$ cat config.mk
export PLATFORM = ihp-sg13g2
export DESIGN_NAME = coin_start_seq
export DESIGN_NICKNAME = d
export VERILOG_FILES = /design/src/rtl/coin_seq_pkg.sv /design/src/rtl/frame_tick.sv /design/src/rtl/coin_start_seq.sv
export SDC_FILE = /design/constraint.sdc
export NUM_CORES = 1
export LEC_CHECK = 0
export ABC_AREA = 1
export ABC_CLOCK_PERIOD_IN_PS = 1400
export BUFFER_PORTS_ARGS = -buffer_cell sg13g2_buf_2
export CORE_MARGIN = 24
export CORE_UTILIZATION = 49
export DETAILED_ROUTE_END_ITERATION = 7
export PLACE_DENSITY = 0.75
export SYNTH_ARGS = -nofsm -noshare
export SYNTH_HDL_FRONTEND = slang
export SYNTH_SLANG_ARGS = --single-unit
$ cat constraint.sdc
create_clock -name CLK -period 1.4 [get_ports CLK]
set_clock_uncertainty 0.05 [all_clocks]
set_input_delay 0.28 -clock CLK [delete_from_list [all_inputs] [get_ports CLK]]
set_output_delay 0.28 -clock CLK [all_outputs]
set_load 0.1 [all_outputs]
$ cat src/rtl/coin_seq_pkg.sv
// coin_seq_pkg: shared types and default timing for the coin/start sequencer.
//   seq_state_e : sequencer states (IDLE, COIN_ON, GAP, START_ON, COOLDOWN)
//   P1 / P2     : player encoding stored in the pending slot and player latch
//   DEF_*       : default frame counts and counter width
package coin_seq_pkg;

    typedef enum logic [2:0] {
        IDLE     = 3'd0,
        COIN_ON  = 3'd1,
        GAP      = 3'd2,
        START_ON = 3'd3,
        COOLDOWN = 3'd4
    } seq_state_e;

    localparam logic P1 = 1'b0;
    localparam logic P2 = 1'b1;

    localparam int DEF_COIN_FRAMES     = 4;
    localparam int DEF_GAP_FRAMES      = 8;
    localparam int DEF_START_FRAMES    = 4;
    localparam int DEF_COOLDOWN_FRAMES = 30;
    localparam int DEF_CNT_W           = 8;

endpackage

$ cat src/rtl/frame_tick.sv
// frame_tick: one-cycle frame tick on the rising edge of vertical blank.
//   clk    in  system clock
//   rst    in  asynchronous active-high reset
//   vblank in  vertical blank from the video core, clk domain
//   tick   out high for one cycle when vblank rises
module frame_tick (
    input  logic clk,
    input  logic rst,
    input  logic vblank,
    output logic tick
);

    logic vblank_q;

    // Reset value 1: a vblank already high when reset releases is not a tick.
    always_ff @(posedge clk or posedge rst) begin
        if (rst) begin
            vblank_q <= 1'b1;
        end else begin
            vblank_q <= vblank;
        end
    end

    assign tick = vblank & ~vblank_q;

endmodule

$ cat src/rtl/coin_start_seq.sv
// coin_start_seq: turns a 1P/2P start request into a frame-timed sequence of
// coin pulse(s), settle gap and start pulse for the arcade core.
//   CLK       in  system clock
//   RESET     in  asynchronous active-high reset
//   I_VBLANK  in  core vertical blank; rising edge = frame tick
//   I_START1  in  1P start request (level)
//   I_START2  in  2P start request (level)
//   I_COIN    in  manual coin (level), OR'd into O_COIN
//   O_COIN    out coin to core, active-high
//   O_START1  out 1P start to core, active-high
//   O_START2  out 2P start to core, active-high
//   O_BUSY    out high whenever the sequencer is not idle
//   DBG_STATE out current sequencer state, for observation only
// Requests are single-cycle pulses taken from the rising edge of a start
// input; there is no backpressure, a request that finds the pending slot
// full is simply dropped.
module coin_start_seq
    import coin_seq_pkg::*;
#(
    parameter int COIN_FRAMES     = DEF_COIN_FRAMES,
    parameter int GAP_FRAMES      = DEF_GAP_FRAMES,
    parameter int START_FRAMES    = DEF_START_FRAMES,
    parameter int COOLDOWN_FRAMES = DEF_COOLDOWN_FRAMES,
    parameter int CNT_W           = DEF_CNT_W
) (
    input  logic       CLK,
    input  logic       RESET,
    input  logic       I_VBLANK,
    input  logic       I_START1,
    input  logic       I_START2,
    input  logic       I_COIN,
    output logic       O_COIN,
    output logic       O_START1,
    output logic       O_START2,
    output logic       O_BUSY,
    output seq_state_e DBG_STATE
);

    localparam logic [CNT_W-1:0] CNT_ONE   = CNT_W'(1);
    localparam logic [CNT_W-1:0] LD_COIN   = CNT_W'(COIN_FRAMES);
    localparam logic [CNT_W-1:0] LD_GAP    = CNT_W'(GAP_FRAMES);
    localparam logic [CNT_W-1:0] LD_START  = CNT_W'(START_FRAMES);
    localparam logic [CNT_W-1:0] LD_COOL   = CNT_W'(COOLDOWN_FRAMES);

    logic tick;

    frame_tick u_frame_tick (
        .clk    (CLK),
        .rst    (RESET),
        .vblank (I_VBLANK),
        .tick   (tick)
    );

    // Start edge detection. The copies reset to 1 so a button held through
    // reset cannot fire; the edge itself is registered, giving two cycles
    // from the input rising to O_COIN.
    logic start1_q, start2_q;
    logic req1_q, req2_q;

    always_ff @(posedge CLK or posedge RESET) begin
        if (RESET) begin
            start1_q <= 1'b1;
            start2_q <= 1'b1;
            req1_q   <= 1'b0;
            req2_q   <= 1'b0;
        end else begin
            start1_q <= I_START1;
            start2_q <= I_START2;
            req1_q   <= I_START1 & ~start1_q;
            req2_q   <= I_START2 & ~start2_q;
        end
    end

    logic req_any;
    logic req_player;

    assign req_any    = req1_q | req2_q;
    assign req_player = req2_q ? P2 : P1;   // simultaneous requests go to 2P

    seq_state_e       state, state_n;
    logic [CNT_W-1:0] cnt, cnt_n;
    logic [1:0]       coins_left, coins_left_n;
    logic             player, player_n;
    logic             pend_valid, pend_valid_n;
    logic             pend_player, pend_player_n;

    always_ff @(posedge CLK or posedge RESET) begin
        if (RESET) begin
            state       <= IDLE;
            cnt         <= '0;
            coins_left  <= 2'd0;
            player      <= P1;
            pend_valid  <= 1'b0;
            pend_player <= P1;
        end else begin
            state       <= state_n;
            cnt         <= cnt_n;
            coins_left  <= coins_left_n;
            player      <= player_n;
            pend_valid  <= pend_valid_n;
            pend_player <= pend_player_n;
        end
    end

    always_comb begin
        state_n       = state;
        cnt_n         = cnt;
        coins_left_n  = coins_left;
        player_n      = player;
        pend_valid_n  = pend_valid;
        pend_player_n = pend_player;

        case (state)
            IDLE: begin
                // A request parked during the previous sequence wins over a
                // fresh one arriving in the same cycle; the fresh one drops.
                if (pend_valid || req_any) begin
                    player_n     = pend_valid ? pend_player : req_player;
                    pend_valid_n = 1'b0;
                    coins_left_n = (player_n == P2) ? 2'd2 : 2'd1;
                    state_n      = COIN_ON;
                    cnt_n        = LD_COIN;
                end
            end
            COIN_ON: begin
                if (tick) begin
                    if (cnt == CNT_ONE) begin
                        coins_left_n = coins_left - 2'd1;
                        state_n      = GAP;
                        cnt_n        = LD_GAP;
                    end else begin
                        cnt_n = cnt - CNT_ONE;
                    end
                end
            end
            GAP: begin
                if (tick) begin
                    if (cnt == CNT_ONE) begin
                        if (coins_left != 2'd0) begin
                            state_n = COIN_ON;
                            cnt_n   = LD_COIN;
                        end else begin
                            state_n = START_ON;
                            cnt_n   = LD_START;
                        end
                    end else begin
                        cnt_n = cnt - CNT_ONE;
                    end
                end
            end
            START_ON: begin
                if (tick) begin
                    if (cnt == CNT_ONE) begin
                        state_n = COOLDOWN;
                        cnt_n   = LD_COOL;
                    end else begin
                        cnt_n = cnt - CNT_ONE;
                    end
                end
            end
            COOLDOWN: begin
                if (tick) begin
                    if (cnt == CNT_ONE) begin
                        state_n = IDLE;
                        cnt_n   = '0;
                    end else begin
                        cnt_n = cnt - CNT_ONE;
                    end
                end
            end
            default: begin
                state_n = IDLE;
                cnt_n   = '0;
            end
        endcase

        // While busy, the first request is parked; later ones are dropped.
        if (state != IDLE && req_any && !pend_valid) begin
            pend_valid_n  = 1'b1;
            pend_player_n = req_player;
        end
    end

    // Outputs are registered from the next state so they change together with
    // the state register. The I_COIN term passes through this one register.
    always_ff @(posedge CLK or posedge RESET) begin
        if (RESET) begin
            O_COIN   <= 1'b0;
            O_START1 <= 1'b0;
            O_START2 <= 1'b0;
        end else begin
            O_COIN   <= (state_n == COIN_ON) | I_COIN;
            O_START1 <= (state_n == START_ON) && (player_n == P1);
            O_START2 <= (state_n == START_ON) && (player_n == P2);
        end
    end

    assign O_BUSY    = (state != IDLE);
    assign DBG_STATE = state;

endmodule

**Word level (Yosys, flattened, before mapping)**

Index checks and enable logic that the tools add are counted.

- Register bits: 24
- Input bits: 6
- Logic and storage cells: 86

- Add/subtract/negate cells: 2
- Equal/unequal tests: 13
- Multiplexer cells: 33
- Bitwise logic cells: 9
- Reductions and logical operators: 15

Operators with widths:

| kind | count |
|---|---|
| 8-bit 2-to-1 mux | 9 |
| 8-bit one-hot mux with 5 select lines | 1 |
| 3-bit 2-to-1 mux | 9 |
| 3-bit one-hot mux with 5 select lines | 1 |
| 2-bit != test (second input constant) | 6 |
| 2-bit 2-to-1 mux | 5 |
| 3-bit by 2-bit equality test with 1-bit output (second input constant) | 3 |
| 8-bit by 1-bit equality test with 1-bit output (second input constant) | 1 |
| 2-bit nonzero test | 4 |
| 8-bit by 1-bit subtractor with 8-bit output (second input constant) | 1 |
| 1-bit 2-to-1 mux | 7 |
| 3-bit by 1-bit equality test with 1-bit output (second input constant) | 2 |
| 5-bit AND reduction | 1 |
| 1-bit logical AND | 4 |
| 1-bit NOT | 4 |
| 2-bit one-hot mux with 2 select lines | 1 |
| 4-bit AND reduction | 1 |
| 1-bit bitwise AND | 3 |
| 3-bit equality test (second input constant) | 1 |
| 3-bit logical NOT | 1 |
| 3-bit nonzero test | 1 |
| 1-bit OR | 2 |
| 2-bit AND reduction | 1 |
| 2-bit by 1-bit subtractor with 2-bit output (second input constant) | 1 |
| 2 further kinds | 2 |

**Longest topological paths before layout**

Gate-level depths: netlist of run 1.

- Depth in word-level cells: 7
- Mapped depth: 10
- Gate-level depth less buffers: 10

**Cells and area by module**

From an unflattened synthesis of run 1, not the netlist that was laid out.

- Cell total of the unflattened synthesis: 154
- Area total of the unflattened synthesis: 2240.8 µm²

Modules (own cells, without submodules):

| module | instances | cells an instance | area an instance (µm²) | sequential area each (µm²) |
|---|---|---|---|---|
| coin_start_seq | 1 | 149 | 2162.8 | 1126.7 |
| frame_tick | 1 | 5 | 78.0 | 49.0 |

**Least setup slack after synthesis of run 1**

No wires, ideal clock.

- Kind: register to output
- Start: register state[1] (netlist: DBG_STATE[1])
- End: output O_BUSY
- Arrival: 1.019 ns
- Slack: 0.051 ns
- Cell stages (with the launch flop): 3
- Cells stage by stage: dfrbpq_1 nor3_2 inv_1

- Word-level cells in the longest chain between the ends: 1

RTL lines:

| item | line | source |
|---|---|---|
| start: declaration | coin_start_seq.sv:80 | `seq_state_e state, state_n;` |
| start signal: assignment | coin_start_seq.sv:96 | `state <= state_n;` |
| 3-bit nonzero test | coin_start_seq.sv:198 | `assign O_BUSY = (state != IDLE);` |
| end: declaration | coin_start_seq.sv:35 | `output logic O_BUSY,` |

No other way between the ends.

**Final worst setup path of run 1**

- Start: register state[2] (netlist: DBG_STATE[2])
- End: output O_BUSY

Same word-level chain as after synthesis.

==> results of run 1 <==
[report_power, final]
group	switching [mW]	internal (mW)	total (mW)
Combinational	0.721	0.354	1.08
Sequential	0.133	1.24	1.38
Clock	0.135	0.0715	0.207
[placed cells by master, fill, tap and decap left out, types with 2 or more instances in the layout]
master    count
nor2_2       10
nand3_1      10
nand2_2       9
o21ai_1       8
xor2_1        2
buf_1         3
buf_2        17
dfrbpq_1     24
inv_1        19
a21oi_1       7
and2_1        2
inv_4         2
nand2b_1      4
a21o_1        2
nor3_1        2
nand2_1      20
nor2_1       12
xnor2_1       5
[logic make-up after synthesis]
family / after synthesis / share of synthesized area, %
xor+xnor: 7 / 4.52
compound gates: 19 / 8.31
flops: 24 / 52.3
simple gates: 73 / 29.0
buf+inv: 22 / 5.89
[stage by stage]
stage | setup WS [ps] | util [%]
after floorplan | 50.7 | -
after global placement | 273 | 54.7
after detailed placement | 231 | 54.7
after CTS | 113 | 55.7
after global routing | 47.1 | 55.7
final | 125 | 55.7
[worst paths after layout]
check | start | endpoint | slack [ps] | cells past startpoint
setup / recovery | DBG_STATE[2] | O_BUSY | 120 | 3
hold / removal | I_START1 | start1_q | 140 | 2
setup reg to reg | cnt[6] | coins_left[0] | 230 | 7
hold reg to reg | start1_q | req1_q | 210 | 2
max in group asynchronous | RESET | u_frame_tick.vblank_q | 670 | 3
min in group asynchronous | RESET | cnt[2] | 320 | 2
[final cells by class]
type                    count  area (um^2)  area share (%)
clock buffers               5         45.4            1.87
flip-flops and latches     24         1180            48.5
multi-input cells          99          940            38.8
inverters                  22          132            5.46
repair buffers             15          131            5.39
[worst max-delay path, delay by kind of cell (launching register included)]
family        cells  cell delay (ps)
buf+inv           2              270
flops             1              250
simple gates      1              230
[per-layer routing]
metal	share of wire [%]	vias up
Metal5	0	-
Metal4	1.5	0
Metal3	41	8
Metal2	58	414
Metal1	-	513
==> metrics list, run 1 <==
* Status: finished, final reports clean
- Crit-path cells: nor3_2, inv_1, buf_2
- After detailed routing, the number of remaining DRC violations is 0.
* Overall power: 2.66 mW
- The final layout contains routed wiring with a total length of 3610 um.
* Pin count of the biggest net entering global routing: 9
* Metal4 global-route usage: 0%
- In the synthesized netlist the dominant register cell turns out to be dfrbpq_1.
- The number of global-route vias before repair was 971.
- Num rows: 17
- Final hold analysis gives a worst-case slack of 136 ps.
* Type of the worst setup path: register to output port
* Largest reg by FF count: cnt
- Post-CTS repair changed the size of 0 cells.
- Fmax achieved: 784 MHz
* Initial core utilization: 51.7%
- Width of the chip: 116 um
- Metal4 wire len: 54 um
- TritonCTS built the clock tree.
* IR drop worst, VDD: 8.98 mV
- Share of final-layout standard cells stronger than drive strength 1: 25.5%
- Yosys warning total: 1
* Final-report hold violation count: 0
- ANT cells: 0
- Area growth, synth to finish: 7.83%
- Headroom to the max-slew limit: 90.2%
- Sequential cells were found to cover 52.3% of the synthesized design area.
- Die Outline Area: 13,400 um^2
* Vert. Die Dim: 116 um
* Number of maximum-capacitance constraint violations: 0
- The HPWL after detailed placement is 2870 um.
- CP max FO: 7
- Routability-driven placement finished with a final weighted congestion of 0.464.
- Setup violations remaining at the end of the flow were counted as 0.
- Cell type contributing the most total cell area after synthesis: dfrbpq_1
- The global routing stage identified its most utilized layer as Metal2.
- The cell area that synthesis handed to floorplanning was 2250 um^2.
- Area fraction of the dominant cell type after synthesis: 52.3%
- Tapcells inserted: 0
* Worst-Margin Slew: 247 ps
- Slowest Stage Delay on Critical Path: 250 ps
- I/O pin count: 13
* Non-filler instance count after layout: 165
- The first detailed-routing pass ran for 4 iterations.
* Category of the worst setup path capture point: output port
* Final worst path period need: 1280 ps
* Global Route Metal2 Usage: 11.0%
* #FFs+latches synth: 24
* Power density of the placed cells: 1100 nW/um^2
- Total of hold buffers inserted after clock tree synthesis: 0
- Summed over all cells, the static leakage comes to 130 nW.
- Cell area reported after detailed placement: 2380 um^2
* Htree depth: 2
* Root buffer cell: buf_2
- Class of the most critical hold timing path: input port to register
- Summed over all layers, the global routing overflow is 0.
- The detailed router finished its first iteration with 70 violations.
- Metal3 capacity usage during global routing: 5.72%
- Initial antenna violation count: 0
- The number of placed instances, taps included, is 160.
- Metal2 layer wirelength in the final routing: 2080 um
- By area the synthesized netlist is led by dfrbpq_1 (52%), nand2_1 (6.5%), nor2_2 (4.8%).
* Clock tree sinks: 24
* Port Buf Inserts: 12
- Number of max-slew violations in the final report: 0
- The routed layout has 935 vias.
- GRT Total Usage: 4.01%
* Setup Total Neg Slack: 0 ps
- First-pass GRT wire length: 6120 um
- Number of flip-flops in the largest register: 8
* Nature of the critical path startpoint: register
- Clock latency on the worst-skew pair: 200 ps
- Most common library cells after synthesis: dfrbpq_1 (24), nand2_1 (20), inv_1 (19), nor2_1 (12)
* Non-Filler Cell Area, Final: 2420 um^2
* Area of the core region: 4350 um^2
* Wire length on Metal3: 1470 um
- Dividing the final minimum period by the clock period gives 91.1%.
- Routed wire length per instance: 21.9 um
- Clock-pin slew was measured on the worst setup and hold paths at 70 ps.
- Setup repair after global routing missed its margin: no
- The largest individual stage delay along the critical path comes from the cell dfrbpq_1.
- Required time at the endpoint of the critical path: 1070 ps
- Synthesized netlist net count: 151
* Crit path DAT: 950 ps
* Number of buffers inserted during clock tree synthesis: 5
* # nets final: 173
* Mean instance size in the synthesized netlist: 15.5 um^2
* Dominant cell by count in the synthesized netlist: dfrbpq_1
- Via-per-instance ratio: 5.67
- Number of max-fanout violations in the final report: 0
- Post-CTS Setup Bufs: 0
- Synthesis instantiated 23 different standard cells from the library.
- The count of nets left with antenna violations once routing finished came out at 0.
* Filler cells: 251
* Largest buffer count on any clock path: 2
* Cells after Synth: 145
(Power assumes the default switching activity.)
==> inputs of run 2 (changes only) <==
--- a/config.mk
+++ b/config.mk
@@ -8,10 +8,12 @@
 export ABC_AREA = 1
 export ABC_CLOCK_PERIOD_IN_PS = 1400
 export BUFFER_PORTS_ARGS = -buffer_cell sg13g2_buf_2
+export CELL_PAD_IN_SITES_DETAIL_PLACEMENT = 0
+export CELL_PAD_IN_SITES_GLOBAL_PLACEMENT = 2
 export CORE_MARGIN = 24
-export CORE_UTILIZATION = 49
+export CORE_UTILIZATION = 38
 export DETAILED_ROUTE_END_ITERATION = 7
-export PLACE_DENSITY = 0.75
+export PLACE_DENSITY = 0.85
 export SYNTH_ARGS = -nofsm -noshare
 export SYNTH_HDL_FRONTEND = slang
 export SYNTH_SLANG_ARGS = --single-unit
==> run 2 against run 1 <==
  * Non-clock buffer count grew 1
  * Global-route usage is 0.81 points lower
  * Clock-buffer cell count did not move
  * Die area grew 16%
  * Via count fell by 1.3%
  * Clock power grew 30%
  * Combinational power about the same
  * Register-to-register slack improved by 40 ps
  * Critical path depth unchanged
  * Utilization is 11 points lower
  * Sequential power about the same
  * Flip-flop and latch count stayed put
  * Highest routed layer unchanged
==> metrics list, run 2 (same netlist as run 1, synthesis figures left out) <==
- The most common library cell in the layout ignoring fill and taps is dfrbpq_1 (unchanged).
* GRT Total Usage: 3.20% (was 4.01%)
- # nets final: 174 (was 173)
- Drt drc: 0 (unchanged)
- The height of the die was 125 um (was 116 um).
* Non-filler instance count after layout: 166 (was 165)
- The slew at the pin with the worst max-slew slack came to 249 ps (was 247 ps).
- Tapcells inserted: 0 (unchanged)
* ANT cells: 0 (unchanged)
- The maximum level of the CTS H-tree came to 2 (unchanged).
- Metal2 layer wirelength in the final routing: 1900 um (was 2080 um)
- The critical path startpoint category is a register (unchanged).
- The count of buffers inserted at the top-level ports was 12 (unchanged).
- The setup slack of the most critical reg-to-reg path is 270 ps (was 230 ps).
* Area growth, synth to finish: 9.36% (was 7.83%)
- Int Pwr: 1.74 mW (was 1.67 mW)
* Slowest Stage Delay on Critical Path: 230 ps (was 250 ps)
* Number of failing setup endpoints in the final timing report: 0 (unchanged)
- CP top delay family: buffers and inverters (unchanged)
* Metal4 wire len: 25 um (was 54 um)
- The flip-flop count of the largest register, all copies and words added was 8 (unchanged).
- Number of max-fanout violations in the final report: 0 (unchanged)
- TritonCTS clock tree: done (unchanged)
- The number of design-rule violations left by the first detailed-router iteration came to 46 (was 70).
- Total of hold buffers inserted after clock tree synthesis: 0 (unchanged)
* Setup repair after global routing missed its margin: no (unchanged)
* Num rows: 19 (was 17)
- The origin of the worst setup path is DBG_STATE[1] (was DBG_STATE[2]).
- The placement-stage cell area came to 2390 um^2 (was 2380 um^2).
- The cell depth of the worst flop-to-flop path was 8 (was 7).
- Width of the chip: 125 um (was 116 um)
- The shortest period the worst path allows came to 1250 ps (was 1280 ps).
* First-pass GRT wire length: 5530 um (was 6120 um)
- The proportion of power drawn by the clock network is 10.0% (was 7.8%).
* Net Sw Frac: 35.8% (was 37.2%)
- The total power came to 2.71 mW (was 2.66 mW).
- The number of placed I/O pins was 13 (unchanged).
- Detailed Place HPWL: 2680 um (was 2870 um)
- Reg-to-reg startpoint: DBG_STATE[2] (was cnt[6])
- Initial core utilization: 40.8% (was 51.7%)
- Crit path max-delay cell type: dfrbpq_1 (unchanged)
- Pre-antenna DRT Iters: 4 (unchanged)
- The core area was 5520 um^2 (was 4350 um^2).
- The static leakage was 200 nW (was 130 nW).
* Count of nets left with antenna violations after detail routing: 0 (unchanged)
- Number of maximum-capacitance constraint violations: 0 (unchanged)
- The routability-driven placement congestion ratio came to 0.459 (was 0.464).
- The final hold violation count is 0 (unchanged).
* Crit-path cells: nor3_2, inv_1, buf_2 (unchanged)
* Number of gates given a new drive strength after cts: 0 (unchanged)
* Post-CTS Setup Bufs: 0 (unchanged)
- Class of the most critical hold timing path: input port to register (unchanged)
- Routed vias: 923 (was 935)
* Number of buffers inserted during clock tree synthesis: 5 (unchanged)
* Status: finished, final reports clean (unchanged)
* Power density of the placed cells: 1100 nW/um^2 (about the same)
- The worst-skew pair later-pin latency was 190 ps (was 200 ps).
- The endpoint of the worst setup timing path is O_BUSY (unchanged).
- The combinational power share is 39.1% (was 40.4%).
- Headroom to the max-slew limit: 90.1% (was 90.2%)
- The global route total overflow is 0 (unchanged).
- Category of the worst setup path capture point: output port (unchanged)
- Sequential cell area: 1180 um^2 (unchanged)
- Required time at the endpoint of the critical path: 1070 ps (about the same)
- Combined area of the multi-input logic cells: 940 um^2 (unchanged)
* Number of logic stages on the critical path including buffering: 3 (unchanged)
* Switching component of the power: 0.970 mW (was 0.989 mW)
* Share of final-layout standard cells stronger than drive strength 1: 25.3% (was 25.5%)
* Non-Filler Cell Area, Final: 2460 um^2 (was 2420 um^2)
- The maximum ir drop on the vdd rail came to 14.6 mV (was 8.98 mV).
- The Metal3 wire length was 1450 um (was 1470 um).
- The clock root buffer was buf_4 (was buf_2).
* Type of the worst setup path: register to output port (unchanged)
* Top routing layer used: Metal4 (unchanged)
- Number of max-slew violations in the final report: 0 (unchanged)
- Portion of total power attributed to sequential cells: 50.9% (was 51.8%)
- Pin count of the biggest net entering global routing: 9 (unchanged)
* Clock tree sinks: 24 (unchanged)
- The average routed wire per standard cell is 20.3 um (was 21.9 um).
* CP max FO: 7 (unchanged)
- The worst reg2reg path endpoint is cnt[1] (was coins_left[0]).
- The share of the clock period used by the worst path after layout is 89.5% (was 91.1%).
- The post-placement cell count came to 161 (was 160).
* Clock-pin slew of the registers on the worst-case setup and hold paths: 40 ps (was 70 ps)
* Largest buffer count on any clock path: 2 (unchanged)
- The maximum clock rate came to 798 MHz (was 784 MHz).
* Via-per-instance ratio: 5.56 (was 5.67)
- The largest register by flop count is cnt (unchanged).
* Crit path DAT: 920 ps (was 950 ps)
- The number of global-route vias before repair came to 972 (was 971).
- The area of the die came to 15,600 um^2 (was 13,400 um^2).
- The filler cell count was 347 (was 251).
- Setup Total Neg Slack: 0 ps (unchanged)
- Leading cell types in the layout, fill and taps excluded: dfrbpq_1 (24), nand2_1 (20), inv_1 (19) (unchanged).
- The wire length reported by the detailed router came to 3370 um (was 3610 um).
* Total buffers and inverters traversed by the critical path: 2 (unchanged)
- Initial antenna violation count: 0 (unchanged)
## run 2: cell types whose count changed in the layout (fill, tap and decap cells not counted)
cell	change
buf_4	+5
buf_2	-5
buf_1	+1
## run 2: worst min-delay path by stage
stage                     depth (start not counted)        to  slack, ps      from
final                                             2  start1_q        150  I_START1
after global routing                              2  start1_q        140  I_START1
after CTS                                         2  start1_q        140  I_START1
after detailed placement                          2    req2_q        190  start2_q
after global placement                            2    req2_q        190  start2_q
after floorplan                                   2    req1_q        190  start1_q
## run 2: worst reg2reg max path: stages, from the launching register on
cell	delay [ps]
dfrbpq_1	240
inv_4	50
nand2_2	50
nor2_2	70
nand2_2	40
nand2_2	70
a21oi_2	180
nand2_2	130
o21ai_1	110
## run 2: final cells by class
class,instances,area share (%)
clock buffer,5,2.95
inverter,22,5.39
multi-input combinational,99,38.2
sequential,24,47.8
timing repair buffer,16,5.61
## run 2: power by group through the flow
stage | registers (mW) | clock network, mW | logic [mW]
finish | 1.38 | 0.269 | 1.06
global route | 1.40 | 0.310 | 1.17
CTS | 1.38 | 0.283 | 1.07
detailed placement | 1.39 | 0 | 1.06
global placement | 1.39 | 0 | 1.06
floorplan | 1.57 | 0 | 0.674
## run 2: routing by layer
metal / vias to the layer above / GRT usage (%)
Metal3: 7 / 5.04
Metal4: 0 / 0
Metal1: 519 / -
Metal5: - / 0
Metal2: 397 / 8.13
## run 2: stage by stage
stage | util [%] | setup WS, ps | hold slack [ps]
floorplan | - | 50.7 | 186
global placement | 43.3 | 258 | 190
detailed placement | 43.3 | 229 | 191
CTS | 44.6 | 120 | 143
global route | 44.6 | 62.3 | 137
finish | 44.6 | 147 | 149
==> inputs of run 3 (changes only) <==
--- a/config.mk
+++ b/config.mk
@@ -5,15 +5,14 @@
 export SDC_FILE = /design/constraint.sdc
 export NUM_CORES = 1
 export LEC_CHECK = 0
-export ABC_AREA = 1
 export ABC_CLOCK_PERIOD_IN_PS = 1400
 export BUFFER_PORTS_ARGS = -buffer_cell sg13g2_buf_2
 export CELL_PAD_IN_SITES_DETAIL_PLACEMENT = 0
 export CELL_PAD_IN_SITES_GLOBAL_PLACEMENT = 2
 export CORE_MARGIN = 24
-export CORE_UTILIZATION = 38
+export CORE_UTILIZATION = 39
 export DETAILED_ROUTE_END_ITERATION = 7
-export PLACE_DENSITY = 0.85
+export PLACE_DENSITY = 0.86
 export SYNTH_ARGS = -nofsm -noshare
 export SYNTH_HDL_FRONTEND = slang
 export SYNTH_SLANG_ARGS = --single-unit
==> run 3 against run 2 <==
  * Sequential power down 19%
  * Synthesized area is 6.0% higher
  * Die area up 2.0%
  * Critical path type unchanged
  * Highest routed layer unchanged
==> metrics list, run 3 <==
- The routed via count divided by cell count is 6.42 (was 5.56).
- Slowest Stage Delay on Critical Path: 280 ps (was 230 ps)
- Number of max-fanout violations in the final report: 0 (unchanged)
- Clock latency on the worst-skew pair: 190 ps (about the same)
- Category of the worst setup path capture point: output port (unchanged)
* Number of flip-flops in the largest register: 8 (unchanged)
- The routability-driven placement congestion ratio is 0.480 (was 0.459).
- The filler cell count is 379 (was 347).
* Drt drc: 0 (unchanged)
* Smallest setup slack after layout: 82.6 ps (was 147 ps)
- Final worst path period need: 1320 ps (was 1250 ps)
- Clock tree sinks: 24 (unchanged)
- The post-route non-filler standard cell count came to 172 (was 166).
- Worst Reg-to-Reg Cells: 4 (was 8)
* Largest buffer count on any clock path: 2 (unchanged)
- The largest register by flop count is cnt (unchanged).
* Overall power: 1.62 mW (was 2.71 mW)
* Nature of the critical path startpoint: register (unchanged)
- The net switching share of the total power came to 20.9% (was 35.8%).
* CP Capture Point: O_BUSY (unchanged)
- The kind of cell adding the most delay to the critical path was simple AND/OR/NAND/NOR gates (was buffers and inverters).
* Synthesized netlist net count: 156 (was 151)
* Number of maximum-capacitance constraint violations: 0 (unchanged)
- The synthesized flop and latch total was 24 (unchanged).
* Number of buffers inserted during clock tree synthesis: 5 (unchanged)
- The initial core utilization came to 40.5% (was 40.8%).
- GRT Total Usage: 3.65% (was 3.20%)
* Min-Delay Startpoint: I_START1 (unchanged)
- Setup repair after global routing missed its margin: no (unchanged)
- Vert. Die Dim: 126 um (was 125 um)
- I/O pin count: 13 (unchanged)
* Die Outline Area: 15,900 um^2 (was 15,600 um^2)
* Required time at the endpoint of the critical path: 1070 ps (about the same)
* Pin count of the biggest net entering global routing: 9 (unchanged)
* Number of logic stages on the critical path including buffering: 3 (unchanged)
* Status: finished, final reports clean (unchanged)
- The number of antenna violations at the first check in global routing came to 0 (unchanged).
* Post-synthesis cell area: 2380 um^2 (was 2250 um^2)
- Type of the worst setup path: register to output port (unchanged)
- The final count of negative-setup-slack endpoints is 0 (unchanged).
- The Metal3 wire length came to 1900 um (was 1450 um).
- Reg-to-reg startpoint: cnt[0] (was DBG_STATE[2])
* Setup slack after placement: 186 ps (was 229 ps)
- Worst-Margin Slew: 304 ps (was 249 ps)
- Metal2 layer wirelength in the final routing: 1880 um (was 1900 um)
- Class of the most critical hold timing path: input port to register (unchanged)
* Total of hold buffers inserted after clock tree synthesis: 0 (unchanged)
- The area added between synthesis and finish was 8.53% (was 9.36%).
- Crit path max-delay cell type: nor3_2 (was dfrbpq_1)
- The count of buffers inserted at the top-level ports came to 12 (unchanged).
- Crit-path cells: nor3_2, inv_4, buf_2 (was nor3_2, inv_1, buf_2).
- Leading cell types in the layout, fill and taps excluded: dfrbpq_1 (21), nor2_1 (18), o21ai_1 (15) (was dfrbpq_1 (24), nand2_1 (20), inv_1 (19))
* Combined area of the multi-input logic cells: 1080 um^2 (was 940 um^2)
- The largest fanout on the critical path came to 8 (was 7).
- Total buffers and inverters traversed by the critical path: 2 (unchanged)
- Most used flip-flop cell after synthesis: dfrbpq_1 (unchanged)
- The share of the clock period used by the worst path after layout is 94.1% (was 89.5%).
- Number of gates given a new drive strength after cts: 0 (unchanged)
- Power density of the placed cells: 626 nW/um^2 (was 1100 nW/um^2)
* First-pass GRT wire length: 6640 um (was 5530 um)
- The number of global-route vias before repair is 1,161 (was 972).
- Htree depth: 2 (unchanged)
- The ratio of cells with drive above 1 in the final layout was 15.7% (was 25.3%).
- Leak pwr: 213 nW (was 200 nW)
- Reg2reg setup slack: 220 ps (was 270 ps)
* Sequential cell area: 1180 um^2 (about the same)
- Dominant cell by count in the synthesized netlist: dfrbpq_1 (unchanged)
* Metal4 wire len: 107 um (was 25 um)
- IR drop worst, VDD: 4.63 mV (was 14.6 mV)
- DRC marker count from the first detailed-route iteration: 54 (was 46)
- Count of nets left with antenna violations after detail routing: 0 (unchanged)
* Number of max-slew violations in the final report: 0 (unchanged)
* Num rows: 20 (was 19)
- The depth of the worst hold-timing path is 2 (unchanged).
- Clock-pin slew of the registers on the worst-case setup and hold paths: 50 ps (was 40 ps)
* Routed vias: 1,104 (was 923)
* Cells after Synth: 150 (was 145)
* Width of the chip: 126 um (was 125 um)
- Root buffer cell: buf_4 (unchanged)
- The switching power came to 0.339 mW (was 0.970 mW).
- The placed wire-length estimate after detailed placement was 2980 um (was 2680 um).
- The total negative setup slack came to 0 ps (unchanged).
* TritonCTS clock tree: done (unchanged)
- Final-report hold violation count: 0 (unchanged)
- The portion of the post-synthesis area used by sequential elements was 49.4% (was 52.3%).
* Most common library cells after synthesis: dfrbpq_1 (24), nor2_1 (18), o21ai_1 (15), a21oi_1 (11), nand2_1 (11) (was dfrbpq_1 (24), nand2_1 (20), inv_1 (19), nor2_1 (12))
- Cell variety after synth: 29 (was 23)
* Most common cell after layout, fill and taps aside: dfrbpq_1 (unchanged)
* Critical Path Start: DBG_STATE[1] (unchanged)
- The core area came to 5880 um^2 (was 5520 um^2).
* End of the worst register-to-register path: coins_left[1] (was cnt[1])
- ANT cells: 0 (unchanged)
- The part of the total power dissipated in sequential elements came to 69.4% (was 50.9%).
- Yosys warning total: 1 (unchanged)
- The combinational power share is 11.8% (was 39.1%).
- Mean instance size in the synthesized netlist: 15.9 um^2 (was 15.5 um^2)
- The global route total overflow came to 0 (unchanged).
* Tapcells inserted: 0 (unchanged)
- The proportion of power drawn by the clock network came to 18.8% (was 10.0%).
- The fraction of synthesized cell area taken by the top area cell type is 49.4% (was 52.3%).
- The maximum clock rate is 759 MHz (was 798 MHz).
- The arrival time at the worst endpoint was 990 ps (was 920 ps).
- The average routed wire per standard cell came to 22.6 um (was 20.3 um).
* Pre-antenna DRT Iters: 4 (unchanged)
- The post-placement cell count came to 164 (was 161).
- The wire length reported by the detailed router is 3890 um (was 3370 um).
- Headroom to the max-slew limit: 87.9% (was 90.1%)
- The cell-internal power is 1.28 mW (was 1.74 mW).
- Post-CTS Setup Bufs: 0 (unchanged)
- # nets final: 177 (was 174)
- The cell type with the largest total area after synthesis was dfrbpq_1 (unchanged).
- Top area cells in the synthesized netlist: dfrbpq_1 (49%), o21ai_1 (5.7%), nor2_1 (5.5%) (was dfrbpq_1 (52%), nand2_1 (6.5%), nor2_2 (4.8%)).
==> run 3: layout make-up <==
cell class,count,share of cell area [%]
timing repair buffer,19,6.25
inverter,11,2.53
clock buffer,8,3.65
sequential,24,45.7
multi-input combinational,110,41.9
==> run 3: worst register-to-register path, stage by stage, from the launching register on <==
cell      delay, ps
dfrbpq_1        260
nor2b_1         210
and3_1          210
nand4_1         130
a221oi_1        170
==> run 3: cells by family after synthesis <==
group | Yosys count | synth area share, %
compound gates | 35 | 14.8
xor+xnor | 3 | 1.83
buf+inv | 16 | 5.18
flops | 24 | 49.4
mux | 1 | 0.762
simple gates | 71 | 28.1
==> run 3: worst min path at each step <==
stage	endpoint	slack, ps
final	start1_q	150
after global routing	start1_q	140
after CTS	start1_q	140
after detailed placement	req2_q	200
after global placement	req2_q	200
after floorplan	req1_q	190
==> run 3: power groups by stage <==
stage                     sequential (mW)  clock, mW  combinational (mW)
final                                1.12      0.304               0.191
after global routing                 1.14      0.344               0.216
after CTS                            1.12      0.316               0.191
after detailed placement             1.14          0               0.188
after global placement               1.13          0               0.188
after floorplan                      1.12          0               0.141
==> run 3: layer usage <==
layer	global-route usage (%)	part of all wire (%)	vias up
Metal5	0	0	-
Metal2	8.41	48	494
Metal1	-	-	582
Metal3	6.38	49	28
Metal4	0	2.8	0
==> run 3: stage by stage <==
step / util [%] / area (um^2) / hold WS, ps
global route: 44.0 / 2590 / 137
global placement: 42.4 / 2490 / 200
CTS: 44.0 / 2590 / 141
finish: 44.0 / 2590 / 147
floorplan: - / 2390 / 194
detailed placement: 42.4 / 2490 / 202
